<file path="config.mk">
export PLATFORM = ihp-sg13g2
export DESIGN_NAME = jtag_shift_master
export DESIGN_NICKNAME = d
export VERILOG_FILES = /design/src/rtl/jtag_pkg.sv /design/src/rtl/jtag_tck_gen.sv /design/src/rtl/jtag_shift_master.sv
export SDC_FILE = /design/constraint.sdc
export NUM_CORES = 1
export LEC_CHECK = 0
export BUFFER_PORTS_ARGS = -buffer_cell sg13g2_buf_4
export CORE_ASPECT_RATIO = 1.4
export CORE_UTILIZATION = 63
export CTS_CLUSTER_DIAMETER = 80
export DETAILED_ROUTE_END_ITERATION = 8
export HOLD_SLACK_MARGIN = 0.15
export PLACE_DENSITY = 0.89
export RECOVER_POWER = 100
export SYNTH_ARGS = -nofsm -noshare
export SYNTH_HDL_FRONTEND = slang
export SYNTH_HIERARCHICAL = 1
export SYNTH_SLANG_ARGS = --single-unit
</file>
<file path="constraint.sdc">
create_clock -name CLK -period 5.1 [get_ports CLK]
set_input_delay 0.255 -clock CLK [delete_from_list [all_inputs] [get_ports CLK]]
set_output_delay 0.255 -clock CLK [all_outputs]
set_load 0.01 [all_outputs]
</file>
<file path="src/rtl/jtag_pkg.sv">
// Shared constants and state encoding for the host-side JTAG shift engine.
package jtag_pkg;

    localparam int         NUM_CHAINS = 12;
    localparam logic [3:0] SEL_NONE   = 4'hF;
    localparam logic       TMS_IDLE   = 1'b1;
    localparam logic       TDI_IDLE   = 1'b0;

    typedef enum logic [1:0] {
        IDLE,
        LOW,
        HIGH,
        RESP
    } state_t;

endpackage

</file>
<file path="src/rtl/jtag_tck_gen.sv">
// TCK half-period generator: down-counter reloaded from the latched divider,
// emitting rise/fall strobes on the cycle each half-period expires.
module jtag_tck_gen #(
    parameter int DIV_W = 8
) (
    input  logic             clk,
    input  logic             rst_n,
    input  logic             load,
    input  logic             en,
    input  logic [DIV_W-1:0] div,
    output logic             rise,
    output logic             fall,
    output logic             tck
);

    logic [DIV_W-1:0] div_q;
    logic [DIV_W-1:0] cnt;
    logic             expire;

    assign expire = en && (cnt == '0);
    assign rise   = expire && !tck;
    assign fall   = expire && tck;

    always_ff @(posedge clk or negedge rst_n) begin
        if (!rst_n) begin
            cnt <= '0;
            tck <= 1'b0;
        end else if (load) begin
            cnt <= div;
            tck <= 1'b0;
        end else if (expire) begin
            cnt <= div_q;
            tck <= ~tck;
        end else if (en) begin
            cnt <= cnt - 1'b1;
        end
    end

    always_ff @(posedge clk) begin
        if (load) begin
            div_q <= div;
        end
    end

endmodule

</file>
<file path="src/rtl/jtag_shift_master.sv">
// Host-side JTAG engine: shifts one TMS/TDI command LSB-first on a virtual TCK
// and returns the TDO captured at each rising edge through a valid/ready response.
module jtag_shift_master #(
    parameter int MAX_BITS = 32,
    parameter int LEN_W    = 5,
    parameter int DIV_W    = 8
) (
    input  logic                CLK,
    input  logic                RST_N,
    input  logic                CMD_VALID,
    output logic                CMD_READY,
    input  logic [MAX_BITS-1:0] CMD_TMS,
    input  logic [MAX_BITS-1:0] CMD_TDI,
    input  logic [LEN_W-1:0]    CMD_LEN_M1,
    input  logic [3:0]          CMD_SEL,
    input  logic [DIV_W-1:0]    CMD_DIV,
    output logic                RSP_VALID,
    input  logic                RSP_READY,
    output logic [MAX_BITS-1:0] RSP_TDO,
    output logic                BUSY,
    output logic [3:0]          JTAG_SEL,
    output logic                V_TCK,
    output logic                V_TMS,
    output logic                V_TDI,
    input  logic                V_TDO
);

    import jtag_pkg::*;

    state_t              state;
    state_t              state_n;
    logic                accept;
    logic                rsp_done;
    logic                shifting;
    logic                last_bit;
    logic                rise;
    logic                fall;
    logic [LEN_W-1:0]    bit_cnt;
    logic [LEN_W-1:0]    len_q;
    logic [MAX_BITS-1:0] tms_sr;
    logic [MAX_BITS-1:0] tdi_sr;

    assign accept   = CMD_VALID && CMD_READY;
    assign rsp_done = RSP_VALID && RSP_READY;
    assign shifting = (state == LOW) || (state == HIGH);
    assign last_bit = (bit_cnt == len_q);

    jtag_tck_gen #(
        .DIV_W (DIV_W)
    ) u_tck_gen (
        .clk   (CLK),
        .rst_n (RST_N),
        .load  (accept),
        .en    (shifting),
        .div   (CMD_DIV),
        .rise  (rise),
        .fall  (fall),
        .tck   (V_TCK)
    );

    always_ff @(posedge CLK or negedge RST_N) begin
        if (!RST_N) begin
            state <= IDLE;
        end else begin
            state <= state_n;
        end
    end

    always_comb begin
        state_n = state;
        unique case (state)
            IDLE:    if (accept)   state_n = LOW;
            LOW:     if (rise)     state_n = HIGH;
            HIGH:    if (fall)     state_n = last_bit ? RESP : LOW;
            RESP:    if (rsp_done) state_n = IDLE;
            default:               state_n = IDLE;
        endcase
    end

    // Handshake flags, pin drivers, bit counter and captured TDO.
    always_ff @(posedge CLK or negedge RST_N) begin
        if (!RST_N) begin
            CMD_READY <= 1'b1;
            BUSY      <= 1'b0;
            RSP_VALID <= 1'b0;
            RSP_TDO   <= '0;
            JTAG_SEL  <= SEL_NONE;
            V_TMS     <= TMS_IDLE;
            V_TDI     <= TDI_IDLE;
            bit_cnt   <= '0;
        end else begin
            if (accept) begin
                CMD_READY <= 1'b0;
                BUSY      <= 1'b1;
                RSP_TDO   <= '0;
                JTAG_SEL  <= CMD_SEL;
                V_TMS     <= CMD_TMS[0];
                V_TDI     <= CMD_TDI[0];
                bit_cnt   <= '0;
            end
            if (rise) begin
                RSP_TDO[bit_cnt] <= V_TDO;
            end
            if (fall) begin
                if (last_bit) begin
                    RSP_VALID <= 1'b1;
                end else begin
                    bit_cnt <= bit_cnt + 1'b1;
                    V_TMS   <= tms_sr[0];
                    V_TDI   <= tdi_sr[0];
                end
            end
            if (rsp_done) begin
                RSP_VALID <= 1'b0;
                BUSY      <= 1'b0;
                CMD_READY <= 1'b1;
            end
        end
    end

    // Bit 0 goes straight to the pins on accept, so the shifters hold bits 1..N-1.
    always_ff @(posedge CLK) begin
        if (accept) begin
            len_q  <= CMD_LEN_M1;
            tms_sr <= CMD_TMS >> 1;
            tdi_sr <= CMD_TDI >> 1;
        end else if (fall && !last_bit) begin
            tms_sr <= tms_sr >> 1;
            tdi_sr <= tdi_sr >> 1;
        end
    end

endmodule

</file>
<file path="ihp-sg13g2_excerpts/config.mk">
# From ihp-sg13g2/config.mk (excerpt)
# A value set with ?= is a default, which the design's own settings replace.
export DONT_USE_CELLS += \
sg13g2_lgcp_1 \
sg13g2_sighold \
sg13g2_slgcp_1 \
sg13g2_dfrbp_2
export IO_PLACER_V ?= Metal2
export IO_PLACER_H ?= Metal3
export CORE_MARGIN ?= 17.5
export PLACE_DENSITY ?= 0.65
export MIN_ROUTING_LAYER    ?= Metal2
export MAX_ROUTING_LAYER    ?= Metal5
</file>
<file path="ihp-sg13g2_excerpts/tech.lef">
# From ihp-sg13g2/lef/sg13g2_tech.lef (excerpt)
LAYER Metal1
  TYPE ROUTING ;
  DIRECTION HORIZONTAL ;
  PITCH 0.42 ;
  WIDTH 0.16 ;
END Metal1
LAYER Metal2
  TYPE ROUTING ;
  DIRECTION VERTICAL ;
  PITCH 0.48 ;
  WIDTH 0.20 ;
END Metal2
LAYER Metal3
  TYPE ROUTING ;
  DIRECTION HORIZONTAL ;
  PITCH 0.42 ;
  WIDTH 0.20 ;
END Metal3
LAYER Metal4
  TYPE ROUTING ;
  DIRECTION VERTICAL ;
  PITCH 0.48 ;
  WIDTH 0.20 ;
END Metal4
LAYER Metal5
  TYPE ROUTING ;
  DIRECTION HORIZONTAL ;
  PITCH 0.42 ;
  WIDTH 0.20 ;
END Metal5
# From ihp-sg13g2/lef/sg13g2_stdcell.lef (excerpt)
SITE CoreSite
  CLASS CORE ;
  SIZE 0.48 BY 3.78 ;
END CoreSite
</file>
<file path="ihp-sg13g2_excerpts/setRC.tcl">
# From ihp-sg13g2/setRC.tcl (excerpt)
# Resistance in kohm and capacitance in pF, per um of wire. Final timing uses extracted values instead.
set_layer_rc -layer Metal2 -resistance 2.53519E-03 -capacitance 1.69121E-04
set_layer_rc -layer Metal3 -resistance 1.54329E-03 -capacitance 1.82832E-04
set_layer_rc -layer Metal4 -resistance 6.31424E-04 -capacitance 1.66454E-04
set_layer_rc -layer Metal5 -resistance 6.84051E-04 -capacitance 8.57431E-05
set_wire_rc -signal -resistance 2.07259E-03 -capacitance 1.73072E-04
set_wire_rc -clock -resistance 2.48603E-03 -capacitance 1.44812E-04
</file>
<file path="ihp-sg13g2_excerpts/cells.lib">
/* Parts of the Liberty data used for synthesis and timing (excerpt, values as in the source). It
   holds, for a selection of cell families, the type with the most total area after synthesis of run
   1. Some cells of the worst setup path after layout of run 1 are included. Delay tables are given
   for some arcs of that path, cut to the rows and columns near its slews and loads. Where several
   tables fit an arc's edges, the slowest sets its delay; tables that set no delay on this path are
   left out. Other cells, attributes and tables are omitted. */
/* ihp-sg13g2/lib/sg13g2_stdcell_typ_1p20V_25C.lib */
library (sg13g2_stdcell_typ_1p20V_25C) {
  delay_model : table_lookup;
  capacitive_load_unit (1,pf);
  leakage_power_unit : "1pW";
  time_unit : "1ns";
  voltage_unit : "1V";
  input_threshold_pct_fall : 50;
  input_threshold_pct_rise : 50;
  nom_temperature : 25;
  nom_voltage : 1.2;
  output_threshold_pct_fall : 50;
  output_threshold_pct_rise : 50;
  slew_lower_threshold_pct_fall : 20;
  slew_lower_threshold_pct_rise : 20;
  slew_upper_threshold_pct_fall : 80;
  slew_upper_threshold_pct_rise : 80;
  operating_conditions (sg13g2_stdcell_typ_1p20V_25C) {
    process : 1;
    temperature : 25;
    voltage : 1.2;
  }
  lu_table_template (TIMING_DELAY_7x7ds1) {
    variable_1 : input_net_transition;
    variable_2 : total_output_net_capacitance;
  }
  cell (sg13g2_a221oi_1) {
    area : 14.5152;
    cell_leakage_power : 157.856;
    pin (Y) {
      direction : "output";
      function : "!((A1*A2)+(B1*B2)+C1)";
      max_capacitance : 0.3;
    }
    pin (A1) {
      direction : "input";
      capacitance : 0.00296655;
      rise_capacitance : 0.00294125;
      fall_capacitance : 0.00299185;
    }
    pin (A2) {
      direction : "input";
      capacitance : 0.00300247;
      rise_capacitance : 0.00305076;
      fall_capacitance : 0.00295419;
    }
    pin (B1) {
      direction : "input";
      capacitance : 0.00292453;
      rise_capacitance : 0.00291621;
      fall_capacitance : 0.00293285;
    }
    pin (B2) {
      direction : "input";
      capacitance : 0.00302059;
      rise_capacitance : 0.00308525;
      fall_capacitance : 0.00295594;
    }
    pin (C1) {
      direction : "input";
      capacitance : 0.0028559;
      rise_capacitance : 0.00293337;
      fall_capacitance : 0.00277843;
    }
  }
  cell (sg13g2_dfrbpq_1) {
    area : 48.9888;
    cell_leakage_power : 510.516;
    pin (Q) {
      direction : "output";
      function : "IQ";
      max_capacitance : 0.3;
      timing () {
        related_pin : "CLK";
        timing_sense : non_unate;
        timing_type : rising_edge;
        cell_rise (TIMING_DELAY_7x7ds1) {
          index_1 ("0.0186, 0.0966, 0.174");
          index_2 ("0.0234, 0.039, 0.0648");
          values ( \
            "0.221556, 0.264872, 0.336742", \
            "0.259702, 0.303134, 0.374646", \
            "0.28525, 0.328671, 0.400172" \
          );
        }
      }
    }
    pin (CLK) {
      direction : "input";
      capacitance : 0.00276968;
      rise_capacitance : 0.00296935;
      fall_capacitance : 0.00253673;
    }
    pin (D) {
      direction : "input";
      capacitance : 0.00141962;
      rise_capacitance : 0.00140953;
      fall_capacitance : 0.00142972;
    }
    pin (RESET_B) {
      direction : "input";
      capacitance : 0.00508666;
      rise_capacitance : 0.00509659;
      fall_capacitance : 0.00507838;
    }
    ff (IQ,IQN) {
      clear : "RESET_B'";
      clocked_on : "CLK";
      next_state : "D";
    }
  }
  cell (sg13g2_nand2_1) {
    area : 7.2576;
    cell_leakage_power : 81.2456;
    pin (Y) {
      direction : "output";
      function : "!(A*B)";
      max_capacitance : 0.3;
    }
    pin (A) {
      direction : "input";
      capacitance : 0.00288593;
      rise_capacitance : 0.00292764;
      fall_capacitance : 0.00284422;
    }
    pin (B) {
      direction : "input";
      capacitance : 0.00297812;
      rise_capacitance : 0.00309603;
      fall_capacitance : 0.0028602;
    }
  }
  cell (sg13g2_nand4_1) {
    area : 10.8864;
    pin (Y) {
      direction : "output";
      function : "!(A*B*C*D)";
      max_capacitance : 0.3;
      timing () {
        related_pin : "B";
        timing_sense : negative_unate;
        timing_type : combinational;
        cell_fall (TIMING_DELAY_7x7ds1) {
          index_1 ("0.0186, 0.0966");
          index_2 ("0.0234, 0.039, 0.0648");
          values ( \
            "0.249198, 0.371532, 0.573904", \
            "0.281225, 0.404159, 0.607289" \
          );
        }
      }
    }
    pin (A) {
      direction : "input";
      capacitance : 0.00287103;
      rise_capacitance : 0.00290247;
      fall_capacitance : 0.00283958;
    }
    pin (B) {
      direction : "input";
      capacitance : 0.00301034;
      rise_capacitance : 0.00310698;
      fall_capacitance : 0.00291369;
    }
    pin (C) {
      direction : "input";
      capacitance : 0.00302907;
      rise_capacitance : 0.00313842;
      fall_capacitance : 0.00291972;
    }
    pin (D) {
      direction : "input";
      capacitance : 0.00299934;
      rise_capacitance : 0.00312127;
      fall_capacitance : 0.00287742;
    }
  }
  cell (sg13g2_nor2b_1) {
    area : 9.072;
    pin (Y) {
      direction : "output";
      function : "!(A+!B_N)";
      max_capacitance : 0.3;
      timing () {
        related_pin : "B_N";
        timing_sense : positive_unate;
        timing_type : combinational;
        cell_rise (TIMING_DELAY_7x7ds1) {
          index_1 ("0.0186, 0.0966, 0.174");
          index_2 ("0.001, 0.0234, 0.039");
          values ( \
            "0.0718906, 0.203199, 0.292994", \
            "0.105429, 0.236985, 0.327056", \
            "0.126989, 0.258726, 0.348764" \
          );
        }
      }
    }
    pin (A) {
      direction : "input";
      capacitance : 0.00292348;
      rise_capacitance : 0.00299738;
      fall_capacitance : 0.00284958;
    }
    pin (B_N) {
      direction : "input";
      capacitance : 0.00226593;
      rise_capacitance : 0.00229613;
      fall_capacitance : 0.00223574;
    }
  }
  cell (sg13g2_o21ai_1) {
    area : 9.072;
    pin (Y) {
      direction : "output";
      function : "!((A1+A2)*B1)";
      max_capacitance : 0.3;
      timing () {
        related_pin : "B1";
        timing_sense : negative_unate;
        timing_type : combinational;
        when : "(!A1 * A2)";
        cell_fall (TIMING_DELAY_7x7ds1) {
          index_1 ("0.0186, 0.0966");
          index_2 ("0.001, 0.0234, 0.039");
          values ( \
            "0.0305325, 0.125421, 0.189685", \
            "0.0513187, 0.164905, 0.230136" \
          );
        }
      }
    }
    pin (A1) {
      direction : "input";
      capacitance : 0.00337155;
      rise_capacitance : 0.00346418;
      fall_capacitance : 0.00327892;
    }
    pin (A2) {
      direction : "input";
      capacitance : 0.0033406;
      rise_capacitance : 0.00352754;
      fall_capacitance : 0.00315366;
    }
    pin (B1) {
      direction : "input";
      capacitance : 0.00320963;
      rise_capacitance : 0.00329962;
      fall_capacitance : 0.00311964;
    }
  }
  cell (sg13g2_xor2_1) {
    area : 14.5152;
    pin (X) {
      direction : "output";
      function : "(A^B)";
      max_capacitance : 0.3;
      timing () {
        related_pin : "B";
        timing_sense : positive_unate;
        timing_type : combinational;
        when : "!A";
        cell_rise (TIMING_DELAY_7x7ds1) {
          index_1 ("0.0966, 0.174, 0.3294");
          index_2 ("0.001, 0.0234");
          values ( \
            "0.106176, 0.236836", \
            "0.127468, 0.258204", \
            "0.158904, 0.289961" \
          );
        }
      }
    }
    pin (A) {
      direction : "input";
      capacitance : 0.00574527;
      rise_capacitance : 0.00581365;
      fall_capacitance : 0.00567688;
    }
    pin (B) {
      direction : "input";
      capacitance : 0.00513561;
      rise_capacitance : 0.00521677;
      fall_capacitance : 0.00505445;
    }
  }
}
</file>
# --- The excerpt's cells in the synthesized netlist of run 1 ---
synth_cells_by_type:
  columns: ["lib_cell", "n", "area_um2"]
  rows:
  - ["dfrbpq_1", 132, 6466.5]
  - ["nand2_1", 152, 1103.2]
  - ["a221oi_1", 63, 914.5]
  - ["o21ai_1", 81, 734.8]
  - ["nor2b_1", 64, 580.6]
  - ["nand4_1", 7, 76.2]
  - ["xor2_1", 4, 58.1]
  - ["types not in the excerpt (27)", 466, 4423.2]
  - ["all cells", 969, 14357.0]

# --- Slew, load and delay along the final worst setup path of run 1 ---
# Extracted parasitics: loads include the wires, and delays are computed at the effective capacitance, not at the whole load.
layout_launch:
  path_type: "register -> register"
  launch_clk_at_ns: 0.3709
layout_arcs:
  columns: ["lib_cell", "pins", "edge_in_out", "wire_delay_in_ns", "input_transition_ns", "output_load_pF", "arc_delay_ns", "out_arrival_ns"]
  rows:
  - ["dfrbpq_1", "CLK -> Q", "rise -> rise", 0.0000, 0.0235, 0.0304, 0.2430, 0.6138]
  - ["xor2_1", "B -> X", "rise -> rise", 0.0005, 0.1287, 0.0112, 0.1748, 0.7891]
  - ["nor2b_1", "B_N -> Y", "rise -> rise", 0.0001, 0.1193, 0.0076, 0.1505, 0.9397]
  - ["nand4_1", "B -> Y", "rise -> fall", 0.0001, 0.0824, 0.0259, 0.2952, 1.2350]
  - ["nor2_1", "B -> Y", "fall -> rise", 0.0002, 0.3081, 0.0328, 0.3463, 1.5815]
  - ["buf_1", "A -> X", "rise -> rise", 0.0007, 0.3128, 0.0199, 0.1883, 1.7705]
  - ["buf_1", "A -> X", "rise -> rise", 0.0002, 0.0923, 0.0206, 0.1388, 1.9095]
  - ["buf_1", "A -> X", "rise -> rise", 0.0003, 0.0917, 0.0296, 0.1639, 2.0738]
  - ["buf_1", "A -> X", "rise -> rise", 0.0007, 0.1265, 0.0267, 0.1666, 2.2412]
  - ["buf_1", "A -> X", "rise -> rise", 0.0004, 0.1153, 0.0353, 0.1872, 2.4288]
  - ["nor2b_1", "B_N -> Y", "rise -> rise", 0.0002, 0.1494, 0.0086, 0.1646, 2.5936]
  - ["o21ai_1", "B1 -> Y", "rise -> fall", 0.0001, 0.0930, 0.0066, 0.0786, 2.6723]
  - ["nand3_1", "C -> Y", "fall -> rise", 0.0001, 0.0749, 0.0037, 0.0622, 2.7345]
  - ["a221oi_1", "B2 -> Y", "rise -> fall", 0.0000, 0.0512, 0.0044, 0.0771, 2.8117]
layout_path_end:
  arrival_ns: 2.8117
  t_required_ns: 5.3229
  setup_slack_ns: 2.5112

==> key figures, run 1 <==
Status
  • Status: finished with violations
  • Failing checks: max-fanout violations

Cells and area
  • Register area: 6467 sq um
  • Layout fillers: 691
  • Final instance area: 19430 sq um
  • Share of cells above drive strength 1: 10.10%
  • P&R area growth vs syn: 35.30%
  • NumNets Final: 1421
  • Ant diodes: 0
  • Area of the multi-input gates: 6583 sq um

Power
  • Power density cells: 204.7 nW/um^2
  • Maximum VDD drop: 0.003800 V
  • Leakage: 348.3 nW

Floorplanning
  • Full die area: 34730 sq um
  • Initial Util: 64.91%
  • IO Count: 128
  • # Taps: 0
  • Die height: 213.6 um
  • Rows: 46
  • CORE AREA: 22120 sq um
  • Die X: 162.6 um

Run
  • Max_cap viols: 0

Place
  • Placed wire-length estimate: 22.79 mm
  • Port Buffers: 127
  • Placed cell area: 16760 sq um
  • GP Congestion: 0.4994

Yosys
  • Synth top area share: 45.04%
  • Gate Count Post-Synth: 969
  • #FFs+latches synth: 132
  • Yosys warns: 4
  • Post-synthesis sequential area ratio: 45.04%
  • Main area contributors after synthesis: dfrbpq_1, nand2_1, a221oi_1
  • Yosys top cell by area: dfrbpq_1
  • Post-Syn Area per Cell: 14.82 sq um
  • Most used DFF post-synth: dfrbpq_1
  • Area of the mapped netlist: 14360 sq um
  • Synth unique cells: 34

Critical path
  • Slowest cell delay on critical path: 0.35 ns
  • Worst-path fanout max: 8
  • Top cell by count, worst path: buf_1
  • Crit path cell chain: xor2_1, nor2b_1, nand4_1, nor2_1, buf_1, buf_1, buf_1, buf_1, buf_1, nor2b_1, o21ai_1, nand3_1, a221oi_1
  • Crit-path slowest cell: nor2_1
  • Startpoint Class: flip-flop
  • Setup CP Type: flip-flop to flip-flop
  • CP Buf/Inv Count: 5
  • CP Capture Type: flip-flop
  • Critical Path AT: 2.81 ns
  • CP required: 5.32 ns
  • CP delay by family, top: simple AND/OR/NAND/NOR gates

Clock tree
  • CTS buffer count: 49
  • Hold buffer count at CTS: 83
  • CTS tree: built
  • Worst-skew pair later-pin latency: 0.37 ns
  • Bufs on Longest Clock Path: 3
  • CTS Sinks: 132
  • CTS root buffer: buf_8
  • Clk pin slew, worst setup/hold paths: 0.02 ns
  • Post-CTS setup buffers: 0
  • Post-CTS sizing: 0
  • H-tree depth: 5

Routing
  • DR vias: 8462
  • DRT Pass-1 Iters: 5
  • Post-DRT Antenna Nets: 0
  • DR vias/cell: 6.329
  • WL final: 35.57 mm
  • WL/cell: 26.60 um
  • DRT iter0 DRCs: 808
  • Post-route DRC: 0

Global routing
  • First-pass GRT wire length: 56.76 mm
  • Vias in the first global route: 8255
  • GR Overflow Total: 0
  • GRT Total Usage: 14.10%
  • Initial antenna violation count: 0
  • Pin count of the biggest net entering global routing: 17

STA
  • Hold WS: 0.2274 ns
  • Final Hold Fails: 0
  • Least-Margin Pin Slew: 0.4416 ns
  • Relative slew margins: 82.39%
  • RSZ-0062 raised after global routing: false
  • Tcrit/Tclk final: 50.76%
  • Fmax: 386.3 MHz
  • Tmin final: 2.589 ns
  • Setup TNS: 0 ns
  • Clock skew: 0.02275 ns
  • Setup violations, final: 0
  • Fin. max-slew vios: 0
  • Pins over their fanout limit: 1

Hold path
  • Min-delay worst type: primary input to flip-flop
power by group:
part	internal (mW)	total [mW]	switching (mW)
Sequential	1.80	1.95	0.145
Combinational	0.323	0.700	0.377
Clock	0.931	1.33	0.399
stage by stage:
| step | setup slack (ns) | power, mW | util [%] | instances |
|---|---|---|---|---|
| global route | 2.239 | 4.133 | 87.83 | 1337 |
| global placement | 2.746 | 2.553 | 75.77 | 1201 |
| CTS | 2.623 | 3.963 | 88.79 | 1337 |
| floorplan | 3.419 | 2.393 | - | 1042 |
| detailed placement | 2.640 | 2.591 | 75.77 | 1201 |
| finish | 2.511 | 3.977 | 87.83 | 1337 |
worst reg2reg max path, stage delays in order, from the launching register on:
cell      delay, ns
dfrbpq_1       0.24
xor2_1         0.18
nor2b_1        0.15
nand4_1        0.30
nor2_1         0.35
buf_1          0.19
buf_1          0.14
buf_1          0.16
buf_1          0.17
buf_1          0.19
nor2b_1        0.16
o21ai_1        0.08
nand3_1        0.06
a221oi_1       0.08
routing by layer:
metal   GRT usage (%)  vias to the layer above  wire, um
Metal3          18.29                      498     13380
Metal5              0                        -        60
Metal4          1.400                        5      3210
Metal2          39.26                     3893     18910
Metal1              -                     4066         -
cell usage in the layout (no fill, tap or decap), types with 5 or more instances in the layout:
cell type        n
a21o_1           7
a21oi_1          5
a221oi_1        63
a22oi_1          8
and2_1          31
buf_1          144
buf_16          16
buf_4           83
buf_8           33
dfrbpq_1       132
dlygate4sd2_1   16
dlygate4sd3_1   83
inv_1           90
mux2_1          44
nand2_1        152
nand2b_1         8
nand3_1         71
nand4_1          7
nor2_1          40
nor2b_1         65
nor3_1          61
o21ai_1         81
tiehi           75
synthesized netlist by cell type (2+ instances only):
library cell / instances
buf_8: 9
buf_4: 4
nand2_1: 152
xnor2_1: 4
buf_2: 16
a221oi_1: 63
nor2_2: 3
nand3b_1: 2
and3_1: 2
xor2_1: 4
tiehi: 2
buf_1: 55
a21o_1: 7
nor2b_1: 64
nor2_1: 40
a21oi_1: 4
and2_1: 31
nand3_1: 71
mux2_1: 44
inv_1: 85
o21ai_1: 81
nand2b_1: 8
nand4_1: 7
nor3_1: 61
dfrbpq_1: 132
or2_1: 3
a22oi_1: 8
path summary, 6_finish.rpt:
check                                      from                    end  slack [ns]  cells after the start
max reg2reg                state[1]$_DFFE_PN0P_   tms_sr[24]$_DFFE_PP_        2.51                     13
min in group asynchronous                 RST_N  RSP_TDO[22]$_DFF_PN0_        0.54                      2
max                        state[1]$_DFFE_PN0P_   tms_sr[24]$_DFFE_PP_        2.51                     13
min                                  CMD_TMS[0]        V_TMS$_DFF_PN1_        0.23                      3
max in group asynchronous                 RST_N   state[0]$_DFFE_PN0P_        3.57                      6
min reg2reg                    BUSY$_DFFE_PN0P_       BUSY$_DFFE_PN0P_        0.29                      2
layout make-up:
| type | instances | share of cell area [%] |
|---|---|---|
| clock buffers | 49 | 7.743 |
| clock inverters | 4 | 0.1121 |
| inverters | 86 | 2.410 |
| multi-input cells | 665 | 33.89 |
| flip-flops and latches | 132 | 33.29 |
| tie cells | 75 | 2.802 |
| repair buffers | 326 | 19.76 |
registers in the layout, indices dropped and copies added (netlist names), 2 cells and up:
signal / flops
RSP_TDO: 32
u_tck_gen/div_q: 8
len_q: 5
tms_sr: 31
state: 2
u_tck_gen/cnt: 8
JTAG_SEL: 4
tdi_sr: 31
bit_cnt: 5
cells by family (layout without fill, tap and decap cells):
family          Yosys count  in the layout  share of synthesized area (%)
xor+xnor                  8              8                         0.8088
compound gates          164            164                          13.07
buf+inv                 170            465                          8.947
simple gates            448            448                          26.21
other cells               2             75                         0.1011
mux                      45             45                          5.826
flops                   132            132                          45.04
Power figures use the tool's default switching activity.
==> run 2: changes to the inputs <==
- CORE_UTILIZATION: 63 -> 58
- PLACE_DENSITY: 0.89 -> 0.82
- clock period: 5.1 -> 2.57 ns (I/O delays scaled with it)
==> key figures, run 2 (same netlist as run 1, synthesis figures left out) <==
Status
  • Status: finished with violations
  • Failing checks: max-fanout violations

Cells and area
  • Register area: 6467 sq um (unchanged)
  • Share of cells above drive strength 1: 10.23% (+0.13 points)
  • NumNets Final: 1423 (+0.14%)
  • Ant diodes: 0 (unchanged)
  • Layout fillers: 899 (+30%)
  • Largest register by flop count: RSP_TDO
  • Final instance area: 19470 sq um (+0.23%)
  • Commonest non-fill, non-tap cells in the layout: nand2_1, buf_1, dfrbpq_1, inv_1, dlygate4sd3_1
  • Finished Core Util: 81.00% (-6.8 points)
  • Max reg flops: 32 (unchanged)
  • Largest regs: RSP_TDO: 32 flops, tdi_sr: 31 flops, tms_sr: 31 flops
  • Most common cell after layout, fill and taps aside: nand2_1
  • Area of the multi-input gates: 6588 sq um (about the same)
  • P&R area growth vs syn: 35.61%

Critical path
  • CP Capture Type: flip-flop
  • Crit-path slowest cell: nand4_1
  • Top cell by count, worst path: buf_1
  • Setup CP Type: flip-flop to flip-flop
  • Crit path cell chain: xor2_1, nor2b_1, nand4_1, nor2_1, inv_1, buf_1, buf_1, a21oi_2, mux2_1
  • Reg2reg start: state[1]$_DFFE_PN0P_
  • Startpoint Class: flip-flop
  • Worst-path fanout max: 8 (unchanged)
  • CP Capture Point: V_TMS$_DFF_PN1_
  • Worst reg2reg setup slack: 0.41 ns (-2.10 ns)
  • CP required: 2.81 ns (-2.51 ns)
  • Worst Setup SP: state[1]$_DFFE_PN0P_
  • RR Endpoint: V_TMS$_DFF_PN1_
  • Slowest cell delay on critical path: 0.32 ns (-0.03 ns)
  • Critical Path AT: 2.40 ns (-0.41 ns)
  • Reg2Reg Depth: 9 (-4)

Power
  • Leakage: 455.1 nW (+31%)
  • Maximum VDD drop: 0.01087 V (+190%)
  • Power density cells: 403.5 nW/um^2 (+97%)
  • Sw Ratio: 22.75% (-0.40 points)
  • Sequential share of power: 49.1% (about the same)
  • Switch Pwr: 1.788 mW (+94%)
  • Internal Power: 6.069 mW (+99%)
  • Clock share of power: 33.5% (about the same)
  • Logic pwr share: 17.4% (-0.2 points)

Clock tree
  • CTS buffer count: 49 (unchanged)
  • Clk pin slew, worst setup/hold paths: 0.02 ns (about the same)
  • H-tree depth: 5 (unchanged)
  • Bufs on Longest Clock Path: 3 (unchanged)
  • CTS tree: built
  • CTS Sinks: 132 (unchanged)
  • Post-CTS setup buffers: 0 (unchanged)
  • CTS root buffer: buf_8
  • Worst-skew pair later-pin latency: 0.37 ns (about the same)

STA
  • Tcrit/Tclk final: 83.92% (+33 points)
  • Setup violations, final: 0 (unchanged)
  • Relative slew margins: 83.36% (+0.98 points)
  • Setup TNS: 0 ns (unchanged)
  • Final Hold Fails: 0 (unchanged)
  • RSZ-0062 raised after global routing: false
  • Tmin final: 2.157 ns (-0.4320 ns)
  • Fin. max-slew vios: 0 (unchanged)
  • Clock skew: 0.009487 ns (-0.01327 ns)
  • Hold WS: 0.2887 ns (+0.06122 ns)
  • Least-Margin Pin Slew: 0.4171 ns (-0.02451 ns)
  • Pins over their fanout limit: 1 (unchanged)
  • Final setup margin: 0.4132 ns (-2.098 ns)
  • Fmax: 463.6 MHz (+20%)

Routing
  • DRT iter0 DRCs: 614 (-24%)
  • Post-DRT Antenna Nets: 0 (unchanged)
  • Post-route DRC: 0 (unchanged)
  • DR vias: 7993 (-5.5%)
  • WL/cell: 24.86 um (-6.6%)
  • DRT Pass-1 Iters: 4 (-1)
  • DR vias/cell: 5.969 (-5.7%)
  • WL final: 33.28 mm (-6.4%)

Floorplanning
  • Full die area: 37150 sq um (+7.0%)
  • CORE AREA: 24040 sq um (+8.7%)
  • Initial Util: 59.73% (-5.2 points)
  • # Taps: 0 (unchanged)
  • Rows: 48 (+4.3%)
  • IO Count: 128 (unchanged)
  • Die height: 221.2 um (+3.5%)
  • Die X: 168.0 um (+3.3%)

Global routing
  • GR Overflow Total: 0 (unchanged)
  • GRT Total Usage: 12.27% (-1.8 points)
  • First-pass GRT wire length: 53.15 mm (-6.4%)
  • Pin count of the biggest net entering global routing: 17 (unchanged)
  • Initial antenna violation count: 0 (unchanged)
  • Vias in the first global route: 7857 (-4.8%)

Place
  • Placed wire-length estimate: 22.38 mm (-1.8%)
  • Port Buffers: 127 (unchanged)
  • Pre-CTS setup slack: 0.4793 ns (-2.161 ns)
  • Placed cell area: 16760 sq um (unchanged)
  • GP Congestion: 0.4961 (-0.66%)

Hold path
  • Min-delay worst type: flip-flop to flip-flop

Run
  • Max_cap viols: 0 (unchanged)
-- run 2: cell types whose count changed in the layout (fill, tap and decap cells not counted), sizes merged --
| cell | delta |
|---|---|
| dlygate4sd3 | +2 |
-- run 2: metrics by stage --
stage	power, mW	cells
6_report	7.857	1339
2_1_floorplan	4.748	1042
5_1_grt	8.171	1339
3_5_place_dp	5.139	1201
3_3_place_gp	5.085	1201
4_1_cts	7.852	1339
-- run 2: worst min path at each step --
stage / start / to / slack [ns] / cells past startpoint
floorplan: RSP_READY / CMD_READY$_DFFE_PN1P_ / 0.20 / 1
global placement: JTAG_SEL[2]$_DFFE_PN1P_ / JTAG_SEL[2]$_DFFE_PN1P_ / 0.27 / 2
detailed placement: JTAG_SEL[0]$_DFFE_PN1P_ / JTAG_SEL[0]$_DFFE_PN1P_ / 0.28 / 2
CTS: CMD_SEL[1] / JTAG_SEL[1]$_DFFE_PN1P_ / 0.27 / 3
global route: CMD_SEL[0] / JTAG_SEL[0]$_DFFE_PN1P_ / 0.27 / 3
finish: u_tck_gen/div_q[7]$_DFFE_PP_ / u_tck_gen/div_q[7]$_DFFE_PP_ / 0.29 / 2
-- run 2: power by group through the flow --
stage                     clock network [mW]  logic [mW]  registers, mW
after floorplan                            0       0.959           3.79
final                                   2.63        1.37           3.86
after detailed placement                   0        1.26           3.88
after global placement                     0        1.22           3.87
after CTS                               2.63        1.36           3.86
after global routing                    2.74        1.52           3.92
-- run 2: final cells by class --
type	count	share of cell area (%)
Multi-Input combinational cell	665	33.84
Sequential cell	132	33.21
Clock buffer	49	7.725
Inverter	86	2.404
Clock inverter	4	0.1118
Tie cell	75	2.796
Timing Repair Buffer	328	19.91
-- run 2: timing repair --
item	in CTS	in global routing
resized for setup	0	0
hold buffers	85	0
endpoints found under the hold margin	114	0
-- run 2: routing by layer --
layer	vias to the layer above	global-route usage, %	wire length [um]
Metal1	4062	-	-
Metal2	3651	34.61	18580
Metal3	280	16.46	13240
Metal4	0	0.3217	1469
Metal5	-	0	0
-- run 2: worst max-delay path, delay by kind of cell (launching register included) --
family	cells	cell delay (ns)
AOI/OAI and AO/OA	1	0.20
xor gates and xnor gates	1	0.19
buffers and inverters	3	0.53
DFF	1	0.23
muxes	1	0.20
and+or+nand+nor	3	0.69
